==> config.mk <==
export PLATFORM = ihp-sg13g2
export DESIGN_NAME = mux_sched_ctrl
export DESIGN_NICKNAME = d
export VERILOG_FILES = /design/src/rtl/mux_sched_ctrl_pkg.sv /design/src/rtl/mux_sched_ctrl_rr_arbiter.sv /design/src/rtl/mux_sched_ctrl.sv
export SDC_FILE = /design/constraint.sdc
export NUM_CORES = 1
export LEC_CHECK = 0
export ABC_AREA = 1
export BUFFER_PORTS_ARGS = -buffer_cell sg13g2_buf_2
export CAP_MARGIN = 0
export CORE_MARGIN = 20
export CORE_UTILIZATION = 46
export CTS_CLUSTER_DIAMETER = 80
export DETAILED_ROUTE_END_ITERATION = 6
export PLACE_DENSITY = 0.69
export SLEW_MARGIN = 25
export SYNTH_ARGS = -nofsm -noshare
export SYNTH_HDL_FRONTEND = slang
export SYNTH_SLANG_ARGS = --single-unit
==> constraint.sdc <==
create_clock -name clk -period 2.7 [get_ports clk]
set_input_delay 0.135 -clock clk [delete_from_list [all_inputs] [get_ports clk]]
set_output_delay 0.135 -clock clk [all_outputs]
set_load 0.01 [all_outputs]
==> src/rtl/mux_sched_ctrl_pkg.sv <==
`default_nettype none
// ============================================================================
//  Module      : mux_sched_ctrl_pkg
//  Description : Shared link-state encodings and default sizing for the
//                transaction-layer output mux and its scheduler.
//  Revision    : 1.0  initial release
// ============================================================================
package mux_sched_ctrl_pkg;

    localparam int c_NUM_CH_DEF = 5;
    localparam int c_IDX_W_DEF  = 3;
    localparam int c_UMB_W_DEF  = 4;

    // One-hot link states; the mux decodes these same codes.
    typedef enum logic [3:0] {
        ST_RESET  = 4'b0001,
        ST_INIT   = 4'b0010,
        ST_IDLE   = 4'b0100,
        ST_ACTIVE = 4'b1000
    } state_t;

endpackage
`default_nettype wire

==> src/rtl/mux_sched_ctrl_rr_arbiter.sv <==
`default_nettype none
// ============================================================================
//  Module      : rr_arbiter
//  Description : Combinational round-robin search. Starts one past the last
//                granted channel and wraps; masked channels are skipped.
//  Revision    : 1.0  initial release
// ============================================================================
module rr_arbiter #(
    parameter int NUM_CH = 5,
    parameter int IDX_W  = 3
) (
    input  logic [NUM_CH-1:0] i_req,
    input  logic [IDX_W-1:0]  i_ptr,
    input  logic [NUM_CH-1:0] i_mask,
    output logic              o_valid,
    output logic [IDX_W-1:0]  o_idx
);

    logic [NUM_CH-1:0] w_elig;
    logic [IDX_W-1:0]  w_cand;

    assign w_elig = i_req & ~i_mask;

    // Walk ptr+1 .. ptr+NUM_CH (mod NUM_CH); the first eligible channel wins.
    always_comb begin
        o_valid = 1'b0;
        o_idx   = '0;
        w_cand  = '0;
        for (int d = 1; d <= NUM_CH; d++) begin
            w_cand = IDX_W'((int'(i_ptr) + d) % NUM_CH);
            if (!o_valid && w_elig[w_cand]) begin
                o_valid = 1'b1;
                o_idx   = w_cand;
            end
        end
    end

endmodule
`default_nettype wire

==> src/rtl/mux_sched_ctrl.sv <==
`default_nettype none
// ============================================================================
//  Module      : mux_sched_ctrl
//  Description : Link state machine and round-robin scheduler for the
//                5-input transaction-layer output mux. Drives mux idx/req,
//                VC FIFO pops, and latches the flow-control threshold in INIT.
//  Revision    : 1.0  initial release
// ============================================================================
module mux_sched_ctrl
    import mux_sched_ctrl_pkg::*;
#(
    parameter int NUM_CH = c_NUM_CH_DEF,
    parameter int IDX_W  = c_IDX_W_DEF,
    parameter int UMB_W  = c_UMB_W_DEF
) (
    input  logic              clk,
    input  logic              reset,
    input  logic              init,
    input  logic [UMB_W-1:0]  umbral_in,
    input  logic [NUM_CH-1:0] fifo_empty,
    input  logic              dest_afull,
    output logic [3:0]        state,
    output logic [IDX_W-1:0]  idx,
    output logic              req,
    output logic [NUM_CH-1:0] pop,
    output logic [UMB_W-1:0]  umbral,
    output logic              idle_out
);

    state_t            r_state;
    state_t            w_state_nxt;
    logic [IDX_W-1:0]  r_ptr;
    logic [NUM_CH-1:0] r_mask;
    logic [IDX_W-1:0]  r_idx;
    logic              r_req;
    logic [NUM_CH-1:0] r_pop;
    logic [UMB_W-1:0]  r_umbral;
    logic              r_idle;

    logic              w_arb_valid;
    logic [IDX_W-1:0]  w_arb_idx;
    logic              w_grant;
    logic [NUM_CH-1:0] w_grant_oh;
    logic              w_idle_nxt;

    rr_arbiter #(
        .NUM_CH (NUM_CH),
        .IDX_W  (IDX_W)
    ) u_arb (
        .i_req   (~fifo_empty),
        .i_ptr   (r_ptr),
        .i_mask  (r_mask),
        .o_valid (w_arb_valid),
        .o_idx   (w_arb_idx)
    );

    assign w_grant_oh = NUM_CH'(1) << w_arb_idx;
    // idle_out is aligned with the state it describes, so it looks at next state.
    assign w_idle_nxt = (w_state_nxt == ST_IDLE) && (&fifo_empty);

    // Next-state and grant decision; only IDLE without init/afull may grant.
    always_comb begin
        w_state_nxt = r_state;
        w_grant     = 1'b0;
        case (r_state)
            ST_RESET:  w_state_nxt = ST_INIT;
            ST_INIT:   if (!init) w_state_nxt = ST_IDLE;
            ST_IDLE: begin
                if (init)            w_state_nxt = ST_INIT;
                else if (dest_afull) w_state_nxt = ST_ACTIVE;
                else                 w_grant     = w_arb_valid;
            end
            ST_ACTIVE: begin
                if (init)            w_state_nxt = ST_INIT;
                else if (!dest_afull) w_state_nxt = ST_IDLE;
            end
            default:   w_state_nxt = ST_RESET;
        endcase
    end

    // State, scheduler pointer/mask and all registered outputs.
    always_ff @(posedge clk) begin
        if (reset) begin
            r_state  <= ST_RESET;
            r_ptr    <= IDX_W'(NUM_CH - 1);
            r_mask   <= '0;
            r_idx    <= '0;
            r_req    <= 1'b0;
            r_pop    <= '0;
            r_umbral <= '0;
            r_idle   <= 1'b0;
        end else begin
            r_state <= w_state_nxt;
            r_req   <= w_grant;
            r_pop   <= w_grant ? w_grant_oh : '0;
            r_idle  <= w_idle_nxt;
            if (w_grant) begin
                r_idx  <= w_arb_idx;
                r_ptr  <= w_arb_idx;
                // Block the just-popped channel for one cycle: its empty flag lags.
                r_mask <= w_grant_oh;
            end else begin
                r_mask <= '0;
            end
            if (r_state == ST_INIT) begin
                r_umbral <= umbral_in;
            end
        end
    end

    assign state    = r_state;
    assign idx      = r_idx;
    assign req      = r_req;
    assign pop      = r_pop;
    assign umbral   = r_umbral;
    assign idle_out = r_idle;

endmodule
`default_nettype wire
; ---- After elaboration in Yosys (flattened, before gate mapping)
; Index checks and enable logic that the tools add are counted.
[classes]
n_addsub = 5
n_div = 5
order_cmp = 5
eq_ne = 5
shift = 1
mux = 29
bitwise = 4
reduce_logical = 11
[op_table]
columns = cell, count
row1 = $mod A32 B4 Y32 const B, 5
row2 = $lt A3 B4 Y1 const B, 5
row3 = $mux W4, 5
row4 = $pmux W4 S4, 1
row5 = $bmux W1 S3, 5
row6 = $mux W3, 5
row7 = $mux W1, 13
row8 = $not A5 Y5, 2
row9 = $add A3 B2 Y4 const B, 2
row10 = $add A3 B3 Y4 const B, 2
row11 = $eq A4 B3 Y1 const B, 2
row12 = $and A5 B5 Y5, 1
row13 = $logic_and A1 B1 Y1, 5
row14 = $reduce_and A5 Y1, 1
row15 = $shl A1 B3 Y5 const A, 1
row16 = $add A3 B1 Y4 const B, 1
row17 = $eq A4 B1 Y1 const B, 1
row18 = $eq A4 B2 Y1 const B, 1
row19 = $eq A4 B4 Y1 const B, 1
row20 = $logic_not A1 Y1, 4
row21 = $reduce_or A2 Y1, 1
row22 = $not A1 Y1, 1
[totals]
ff_bits = 21
input_bits = 13
output_inout_bits = 18
wordCells = 72

; ---- Depth between registers and ports, before layout
; Gate-level depths: netlist (run 1).
[depth]
depth_word = 22
mapped_depth = 16
ltp_nobuf = 15

; ---- Hierarchy
; A second synthesis (run 1) with hierarchy kept.
[unflattened]
hier_cells = 214
hier_area_um2 = 2518.3
[by_module_without_submodules]
columns = module, instances, cells_each, area_per_inst_um2, seq_area_each_um2
row1 = mux_sched_ctrl, 1, 95, 1533.2, 930.8
row2 = rr_arbiter, 1, 119, 985.1, 0.0

; ---- Worst setup path after synthesis (run 1)
; No wires, ideal clock.
[synth_timing]
path_type = register to register
from = register r_ptr[0]
to = register r_ptr[2]
setup_time_ps = 117
t_arrival_ps = 1371
t_required_ps = 2583
setup_slack_ps = 1212
stages_incl_launch_ff = 14
path_buffers = 0
period_less_slack_ps = 1488
path_cell_list = dfrbpq_1 xor2_1 nand2_2 inv_2 nand2_1 nand2_1 nand3_1 a21oi_2 nand2_2 nor2_2 nand2b_1 a21oi_2 nand2_1 and2_1
[synth_between]
elab_chain_len = 20
word_cells_on_any_way = 41
classes_between = add/sub: 5 / div: 5 / mux: 23 / reduce/logical: 8
[synth_rtl]
columns = item, line
row1 = "start, declared", mux_sched_ctrl.sv:32  ; logic [IDX_W-1:0] r_ptr;
row2 = "start signal, assigned", mux_sched_ctrl.sv:85  ; r_ptr <= IDX_W'(NUM_CH - 1);
row3 = "start signal, assigned", mux_sched_ctrl.sv:99  ; r_ptr <= w_arb_idx;
row4 = $add A3 B1 Y4, mux_sched_ctrl_rr_arbiter.sv:30  ; w_cand = IDX_W'((int'(i_ptr) + d) % NUM_CH);
row5 = $mod A32 B4 Y32, mux_sched_ctrl_rr_arbiter.sv:30
row6 = $bmux W1 S3, mux_sched_ctrl_rr_arbiter.sv:31  ; if (!o_valid && w_elig[w_cand]) begin
row7 = $mux W1 (implied by the code), mux_sched_ctrl_rr_arbiter.sv:31
row8 = $mux W1, mux_sched_ctrl_rr_arbiter.sv:31
row9 = $logic_not A1 Y1, mux_sched_ctrl_rr_arbiter.sv:31
row10 = $logic_and A1 B1 Y1, mux_sched_ctrl_rr_arbiter.sv:31
row11 = $mux W1, mux_sched_ctrl_rr_arbiter.sv:31
row12 = [4 not listed], --
row13 = $logic_and A1 B1 Y1, mux_sched_ctrl_rr_arbiter.sv:31
row14 = $mux W1, mux_sched_ctrl_rr_arbiter.sv:31
row15 = $logic_not A1 Y1, mux_sched_ctrl_rr_arbiter.sv:31
row16 = $logic_and A1 B1 Y1, mux_sched_ctrl_rr_arbiter.sv:31
row17 = $mux W1, mux_sched_ctrl_rr_arbiter.sv:31
row18 = $mux W1, mux_sched_ctrl.sv:70  ; else if (dest_afull) w_state_nxt = ST_ACTIVE;
row19 = $mux W1, mux_sched_ctrl.sv:69  ; if (init) w_state_nxt = ST_INIT;
row20 = $mux W1, mux_sched_ctrl.sv:65  ; case (r_state)
; Parallel ways exist; a longest one is shown, timed or not. The select of a mux whose other input is x is not followed.
; A chain may end at the register's enable or synchronous reset.

; ---- Worst setup path after layout (run 1)
[layout_timing]
from = register r_ptr[0]
to = register r_pop[2] (netlist: pop[2])
[layout_between]
elab_chain_len = 22
word_cells_on_any_way = 44
classes_between = add/sub: 5 / div: 5 / shift: 1 / mux: 23 / bitwise: 1 / reduce/logical: 9
[layout_rtl]
columns = item, line
row1 = $add A3 B1 Y4, mux_sched_ctrl_rr_arbiter.sv:30
row2 = $mod A32 B4 Y32, mux_sched_ctrl_rr_arbiter.sv:30
row3 = $bmux W1 S3, mux_sched_ctrl_rr_arbiter.sv:31
row4 = $mux W1 (implied by the code), mux_sched_ctrl_rr_arbiter.sv:31
row5 = $mux W1, mux_sched_ctrl_rr_arbiter.sv:31
row6 = $logic_not A1 Y1, mux_sched_ctrl_rr_arbiter.sv:31
row7 = $logic_and A1 B1 Y1, mux_sched_ctrl_rr_arbiter.sv:31
row8 = $mux W1, mux_sched_ctrl_rr_arbiter.sv:31
row9 = [6 not listed], --
row10 = $logic_not A1 Y1, mux_sched_ctrl_rr_arbiter.sv:31
row11 = $logic_and A1 B1 Y1, mux_sched_ctrl_rr_arbiter.sv:31
row12 = $mux W1, mux_sched_ctrl_rr_arbiter.sv:31
row13 = $mux W1, mux_sched_ctrl.sv:70
row14 = $mux W1, mux_sched_ctrl.sv:69
row15 = $mux W1, mux_sched_ctrl.sv:65
row16 = $not A1 Y1 (no source line), --
row17 = $reduce_or A2 Y1 (no source line), --
row18 = "end signal, assigned", mux_sched_ctrl.sv:95  ; r_pop <= w_grant ? w_grant_oh : '0;
row19 = "end, declared", mux_sched_ctrl.sv:36  ; logic [NUM_CH-1:0] r_pop;
; Parallel ways exist; a longest one is shown, timed or not. The select of a mux whose other input is x is not followed.

==> results of run 1 <==
[layer usage]
metal / vias to the layer above / routed length (um)
Metal5: - / 0
Metal4: 0 / 99
Metal3: 25 / 2100
Metal2: 585 / 2610
Metal1: 752 / -
[metrics by stage]
stage | worst slack (ns) | area (um^2)
finish | 0.925 | 2910
global route | 0.696 | 2910
CTS | 0.919 | 2910
detailed placement | 0.928 | 2830
global placement | 0.850 | 2830
floorplan | 1.21 | 2590
[report_power, final]
group | switching [mW] | internal, mW | total, mW
clock | 0.0596 | 0.0690 | 0.129
sequential | 0.00523 | 0.392 | 0.398
combinational | 0.0363 | 0.0241 | 0.0604
[cell families after synthesis]
kind of cell / after synthesis / synth area share
other: 1 / 0.00296
XOR/XNOR: 2 / 0.0118
flip-flops: 19 / 0.379
buffers and inverters: 39 / 0.0916
AND/OR/NAND/NOR: 123 / 0.416
AO/OA/AOI/OAI: 25 / 0.0983
[worst paths after layout]
path / endpoint / slack, ns / cells after the start
setup / recovery: pop[2] / 0.93 / 13
hold / removal: state[1] / 0.14 / 3
setup reg to reg: pop[2] / 0.93 / 13
hold reg to reg: umbral[2] / 0.29 / 2
[registers in the layout, summed over array words and instances, names as in the netlist]
name / flops
pop: 5
state: 4
umbral: 4
r_ptr: 3
idle_out: 1
idx: 1
req: 1
[synth_stat cells (all sizes together)]
library cell / instances
nand2b: 1
a21oi: 12
nor2: 26
nor3: 9
inv: 35
nand3: 20
xor2: 1
xnor2: 1
nand4: 2
dfrbpq: 19
nand2: 52
tiehi: 1
o21ai: 12
and2: 2
or2: 1
buf: 4
nor4: 2
nor2b: 8
a21o: 1
[cell usage in the layout, fill, tap and decap left out, drive strengths merged]
master  Yosys  final
nor2       26     26
nand2b      1      1
nor2b       8      8
xnor2       1      1
and2        2      2
nor4        2      2
a21oi      12     12
buf         4     36
a21o        1      1
o21ai      12     12
xor2        1      1
nor3        9      9
nand4       2      2
dfrbpq     19     19
inv        35     36
nand2      52     52
or2         1      1
tiehi       1     19
nand3      20     20
[final cells by class]
cell class,instances,area (um^2)
clock buffer,5,72.6
clock inverter,1,5.44
fill,296,2020
inverter,35,194
multi-input combinational,150,1290
sequential,19,931
tie,19,138
timing repair buffer,31,279
[worst max-delay path, delay by kind of cell, from the launching register on]
family           cells  cell delay [ns]
XOR/XNOR             1             0.32
AO/OA/AOI/OAI        1             0.15
flip-flops           1             0.28
AND/OR/NAND/NOR     11             0.91
==> impl_metrics.toml, run 1 <==
[worst_setup_path]
slowest_stage = "xor2_1"
end_kind = "register"
r2r-start = "r_ptr[0]"
cp.required_ns = 2.76
arrival_ns = 1.83
path_cells = "xor2_1 -> nand2_1 -> nand2_1 -> nand2_1 -> nand3_1 -> nand2_1 -> a21oi_2 -> nand2_2 -> nor2_2 -> nand3_1 -> nand2_1 -> nand2_1 -> nor2_1"
cp_max_fo = 8
cp_common_cell = "nand2_1"
max_stage_delay_ns = 0.32
critPathLaunch = "r_ptr[0]"
critPathLaunchType = "register"
crit_type = "reg -> reg"

[layout]
fin_nets = 274
drive_above_1_share = 0.188
syn2layout_area_growth_pct = 18.6
instances_no_fill = 260
antenna_cells = 0
finish.utilization = 0.591

[detailed_routing]
vias = 1362
drc = 0
firstDrtPassIters = 4
totalWireLength_um = 4800
viasPerCell = 5.24
ant_nets = 0
first_iter_violations = 63
wl_per_cell_um = 18.5

[sta]
hold_viol_final = 0
drv_fanout = 0
skew_ns = 0.00426
max_freq_mhz = 563
whs_ns = 0.140
rsz0062_at_grt = "false"
fin_setup_tns_ns = 0
period_minus_slack_ns = 1.77
maxSlewViolCount = 0
worstMarginPinSlew_ns = 0.300
slew_headroom = 0.880
period_share = 0.657
setup_viol = 0

[pwr]
peakVddDrop_uv = 3680
total_power_mw = 0.587
p_leak_nw = 136
powerDensity_mw_per_mm2 = 201

[global_route]
grt_pass1_wl_um = 7850
grt_pass1_vias = 1356
grtUsagemetal2 = 0.143
antenna_found_initial = 0
grt_max_degree = 9
gr-max-usage-layer = "Metal2"
grt_util_all_layers = 0.0555
grtUsagemetal4 = 0
use_metal3 = 0.0865
overflow = 0

[logic_synthesis]
synth.largest_area_cell = "dfrbpq_1"
yosysTopAreaCellShare = 0.379
yosysSeqAreaShare = 0.379
ys_top_cells_by_area = "dfrbpq_1 (38%), nand2_1 (14%), nand3_1 (7.4%)"
synth_seq_cells = 19
syn_avg_cell_area_um2 = 11.7
synthDistinctLibCells = 26
synth_area_mm2 = 0.00245
synthCells = 209
yosys_warnings = 1

[placement]
dp_hpwl_um = 4040
dp_cells = 254
port_buffers = 30
gp_congestion = 0.508

[cts]
cts_hold_buf = 0
clk_latency_ns = 0.18
cts_buffer_depth = 2
cts_resized = 0
cts_buffers = 5
clk_pin_slew_worst_paths_ns = 0.04
cts_setup_buffers = 0
clock_sinks = 19
htree_levels = 2
cts_tree = "built"
ctsRootBufferMaster = "buf_4"

[floorplan]
ios = 31
rows = 18
start_util = 0.498
core-area_mm2 = 0.00493
die_w_um = 113
tap-cell-count = 0
die_h_um = 113
die-area_mm2 = 0.0128

[hold_path]
hold_class = "in -> reg"
hold_start = "init"

[run]
drv_cap = 0

[status]
status = "complete, no violations"
Power figures use the tool's default switching activity.
==> inputs of run 2 (changes only) <==
Clock period 2.7 ns to 1.8 ns, I/O delays scaled along.
==> run 2 against run 1 <==
  * Maximum frequency increased by 5.0%
  * Combinational power grew 56%
  * Cell count up 5.8%
  * Hold slack got worse by 0.041 ns
  * Global-route usage increased by 0.14 points
  * Non-clock buffer count up 15
  * Critical path depth is 1 higher
  * Critical endpoint unchanged
  * Largest cell class unchanged
==> impl_metrics.toml, run 2 (same netlist as run 1, synthesis figures left out) <==
[status]
status = "complete, no violations"

[pwr]
clkPwrFrac = 0.220
powerDensity_mw_per_mm2 = 291
p_sw_mw = 0.155
p_seq_frac = 0.673
total_power_mw = 0.886
intPower_mw = 0.730
combinationalPowerShare = 0.106
p_leak_nw = 127
swShare = 0.175
peakVddDrop_uv = 3090

[detailed_routing]
totalWireLength_um = 5200
first_iter_violations = 59
wl_per_cell_um = 18.9
vias = 1409
viasPerCell = 5.12
ant_nets = 0
drc = 0
firstDrtPassIters = 4

[layout]
instances_no_fill = 275
register_area_um2 = 936
antenna_cells = 0
final_cell_area_mm2 = 0.00304
nFillCells = 301
largest_reg_flops = 5
fin_nets = 289
layout_commonest_cell = "nand2_1"
drive_above_1_share = 0.211
finish.utilization = 0.617
syn2layout_area_growth_pct = 23.9
multi_input_area_mm2 = 0.00130
final_cell_mix = "nand2_1 (45), inv_1 (34), buf_2 (33)"

[cts]
cts_tree = "built"
cts_buffer_depth = 2
clock_sinks = 19
cts_hold_buf = 0
cts_buffers = 5
clk_latency_ns = 0.19
ctsRootBufferMaster = "buf_4"
htree_levels = 2
clk_pin_slew_worst_paths_ns = 0.04

[hold_path]
hold_start = "init"
hold_class = "in -> reg"

[global_route]
grt_util_all_layers = 0.0569
grt_pass1_vias = 1399
grt_max_degree = 9
grt_pass1_wl_um = 8060
antenna_found_initial = 0
overflow = 0

[sta]
period_minus_slack_ns = 1.69
hold_viol_final = 0
worstMarginPinSlew_ns = 0.227
rsz0062_at_grt = "true"
maxSlewViolCount = 0
setup_slack_ns = 0.109
period_share = 0.939
slew_headroom = 0.909
max_freq_mhz = 591
skew_ns = 0.00469
setup_viol = 0
drv_fanout = 0

[placement]
place_area_mm2 = 0.00288
gp_congestion = 0.512
dp_cells = 261
port_buffers = 30
dp_hpwl_um = 4210
dp_slack_ns = 0.0230

[worst_setup_path]
crit_type = "reg -> reg"
arrival_ns = 1.74
critPathLaunch = "r_ptr[2]"
cp_max_fo = 5
cp.required_ns = 1.85
end_kind = "register"
r2r-start = "r_ptr[2]"
critPathLaunchType = "register"

[floorplan]
ios = 31
start_util = 0.498
core-area_mm2 = 0.00493
die_h_um = 113
rows = 18
die-area_mm2 = 0.0128
tap-cell-count = 0
die_w_um = 113

[run]
drv_cap = 0
-- run 2: per-layer routing --
metal,GRT usage,vias up,part of all wire,wire length (um)
Metal1,-,783,-,-
Metal2,0.146,605,0.56,2890
Metal3,0.0891,21,0.42,2170
Metal5,0,-,0,0
Metal4,0,0,0.027,139
-- run 2: final timing paths --
check | depth (start not counted) | slack (ns) | to
max | 14 | 0.11 | pop[2]
min | 3 | 0.1 | state[1]
min reg2reg | 2 | 0.29 | umbral[2]
max reg2reg | 14 | 0.11 | pop[2]
-- run 2: cell type report --
class                   count  share of cell area
flip-flops and latches     19               0.308
tie cells                  19              0.0453
multi-input cells         150               0.428
clock inverters             1             0.00179
clock buffers               5              0.0239
inverters                  35              0.0638
repair buffers             46               0.129
-- run 2: power by group through the flow --
stage               registers [mW]  logic (mW)  clock network [mW]
global placement             0.603      0.0905                   0
CTS                          0.596      0.0917               0.198
detailed placement           0.603      0.0912                   0
floorplan                    0.605      0.0520                   0
finish                       0.597      0.0940               0.195
global route                 0.597       0.107               0.213
-- run 2: worst max-delay path, stage by stage (launching register included) --
cell      delay, ns
dfrbpq_2       0.21
inv_1          0.07
nand3_1        0.09
buf_1          0.09
nand2_1        0.05
nor2_1         0.14
inv_1          0.08
nand2_1        0.07
nand3_1        0.17
nand2_2        0.09
nor3_1         0.05
nor3_2         0.13
buf_1          0.13
nand2_1        0.09
nor2_1         0.09
-- run 2: per-stage QoR --
step | hold slack [ns] | setup TNS, ns
floorplan | 0.173 | 0
global placement | 0.278 | 0
detailed placement | 0.280 | 0
CTS | 0.0963 | 0
global route | 0.109 | -0.0695
finish | 0.0993 | 0
-- run 2: what timing repair did --
item                                    in CTS  in global routing
setup buffers                                0                  8
endpoints found under the setup margin       1                 10
pin swaps                                    1                  5
resized for setup                            0                  8
==> inputs of run 3 (changes only) <==
Settings changed: CORE_UTILIZATION 46 to 24, PLACE_DENSITY 0.69 to not set.
==> run 3 against run 2 <==
  * Maximum frequency hardly changed
  * First-iteration DRC count up 29%
  * Clock power is essentially flat
  * Clock skew is 0.0018 ns lower
  * Sequential power barely moved
  * Combinational power hardly changed
  * Setup slack improved by 0.00056 ns
  * Non-clock buffer count fell by 1
  * Largest cell class unchanged
  * Highest routed layer unchanged
==> impl_metrics.toml, run 3 (same netlist as run 1, synthesis figures left out) <==
[floorplan]
die-area_mm2 = 0.0199
rows = 26
die_h_um = 141
tap-cell-count = 0
die_w_um = 141
core-area_mm2 = 0.00991
ios = 31
start_util = 0.248

[detailed_routing]
viasPerCell = 5.28
first_iter_violations = 76
totalWireLength_um = 5260
wl_per_cell_um = 19.2
vias = 1448
drc = 0
ant_nets = 0
firstDrtPassIters = 4

[layout]
final_cell_area_mm2 = 0.00303
drive_above_1_share = 0.204
fin_nets = 288
syn2layout_area_growth_pct = 23.5
finish.utilization = 0.306
layout_commonest_cell = "nand2_1"
instances_no_fill = 274
largest_reg_flops = 5
antenna_cells = 0
final_cell_mix = "nand2_1 (45), inv_1 (34), buf_2 (33)"

[worst_setup_path]
critPathLaunch = "r_ptr[2]"
r2r-start = "r_ptr[2]"
slowest_stage = "dfrbpq_1"
arrival_ns = 1.73
cp_max_fo = 6
rrSetupSlack_ns = 0.11
end_kind = "register"
worstReg2RegEnd = "pop[1]"
cpLargestDelayFamily = "simple AND/OR/NAND/NOR gates"
crit_type = "reg -> reg"
critPathLaunchType = "register"
max_stage_delay_ns = 0.19
critPathCapture = "pop[1]"
path_buf_inv = 3
path_cells = "buf_2 -> xor2_1 -> buf_2 -> nand2_2 -> inv_2 -> nand2_1 -> nand2_1 -> nand3_1 -> a21oi_2 -> nand2_2 -> nor2_2 -> nand3_1 -> nor2b_1 -> nor3_1"
cp.required_ns = 1.84
cp.depth = 14
worstRegToRegCells = 14

[pwr]
powerDensity_mw_per_mm2 = 292
p_leak_nw = 433
peakVddDrop_uv = 2430

[global_route]
grt_util_all_layers = 0.0372
grt_pass1_vias = 1329
grt_max_degree = 9
antenna_found_initial = 0
grt_pass1_wl_um = 8070
overflow = 0

[sta]
slew_headroom = 0.892
hold_viol_final = 0
skew_ns = 0.00291
period_share = 0.939
setup_viol = 0
max_freq_mhz = 592
drv_fanout = 0
maxSlewViolCount = 0
period_minus_slack_ns = 1.69
worstMarginPinSlew_ns = 0.270

[placement]
port_buffers = 30
dp_cells = 258
place_area_mm2 = 0.00286
gp_congestion = 0.479
dp_hpwl_um = 4330

[cts]
clk_latency_ns = 0.18
cts_tree = "built"
ctsRootBufferMaster = "buf_4"
cts_buffers = 5
htree_levels = 2
cts_buffer_depth = 2
clock_sinks = 19
clk_pin_slew_worst_paths_ns = 0.04
cts_hold_buf = 0

[run]
drv_cap = 0

[status]
status = "complete, no violations"

[hold_path]
hold_class = "in -> reg"
[run 3: changes by cell type in the layout (fill, tap and decap cells not counted), sizes merged]
cell | before | now
buf | 51 | 50
[run 3: area by class of cell]
cell class,count,area (um^2)
tie,19,138
multi-input combinational,150,1300
clock inverter,1,5.44
sequential,19,933
inverter,35,194
clock buffer,5,72.6
timing repair buffer,45,386
fill,719,6870
[run 3: worst min-delay path, delay by kind of cell]
kind,cells,cell delay (ns)
buffers and inverters,2,0.10
AOI/OAI and AO/OA,1,0.05
[run 3: metrics by stage]
stage | setup slack (ns) | TNS [ns] | power (mW) | hold WS [ns]
6_report | 0.110 | 0 | 0.887 | 0.0910
5_1_grt | -0.0309 | -0.171 | 0.924 | 0.0893
4_1_cts | 0.0356 | 0 | 0.892 | 0.0791
3_5_place_dp | 0.00815 | 0 | 0.694 | 0.280
3_3_place_gp | 0.0321 | 0 | 0.693 | 0.275
2_1_floorplan | 0.312 | 0 | 0.657 | 0.173
[run 3: power breakdown]
group	total [mW]	switching [mW]	internal, mW
Combinational	0.0937	0.0562	0.0375
Sequential	0.596	0.00748	0.588
Clock	0.197	0.0929	0.104
Total	0.887	0.157	0.730
[run 3: how the worst min path moves through the flow]
stage | start | endpoint | slack (ns) | depth (start not counted)
after floorplan | reset | req | 0.17 | 1
after global placement | umbral[3] | umbral[3] | 0.28 | 2
after detailed placement | umbral[1] | umbral[1] | 0.28 | 2
after CTS | init | state[1] | 0.08 | 3
after global routing | init | state[1] | 0.09 | 3
final | init | state[1] | 0.09 | 3
[run 3: layer usage]
| layer | global-route usage | up-vias | wire [um] |
|---|---|---|---|
| Metal1 | - | 785 | - |
| Metal2 | 0.110 | 617 | 3160 |
| Metal3 | 0.0472 | 46 | 1820 |
| Metal4 | 0 | 0 | 283 |
| Metal5 | 0 | - | 0 |
[run 3: what timing repair did]
action	4_1_cts	5_1_grt
setup buffers	2	8
endpoints found under the setup margin	2	8
hold endpoints to repair	0	0
gates resized for setup	0	5
pin swaps	1	5
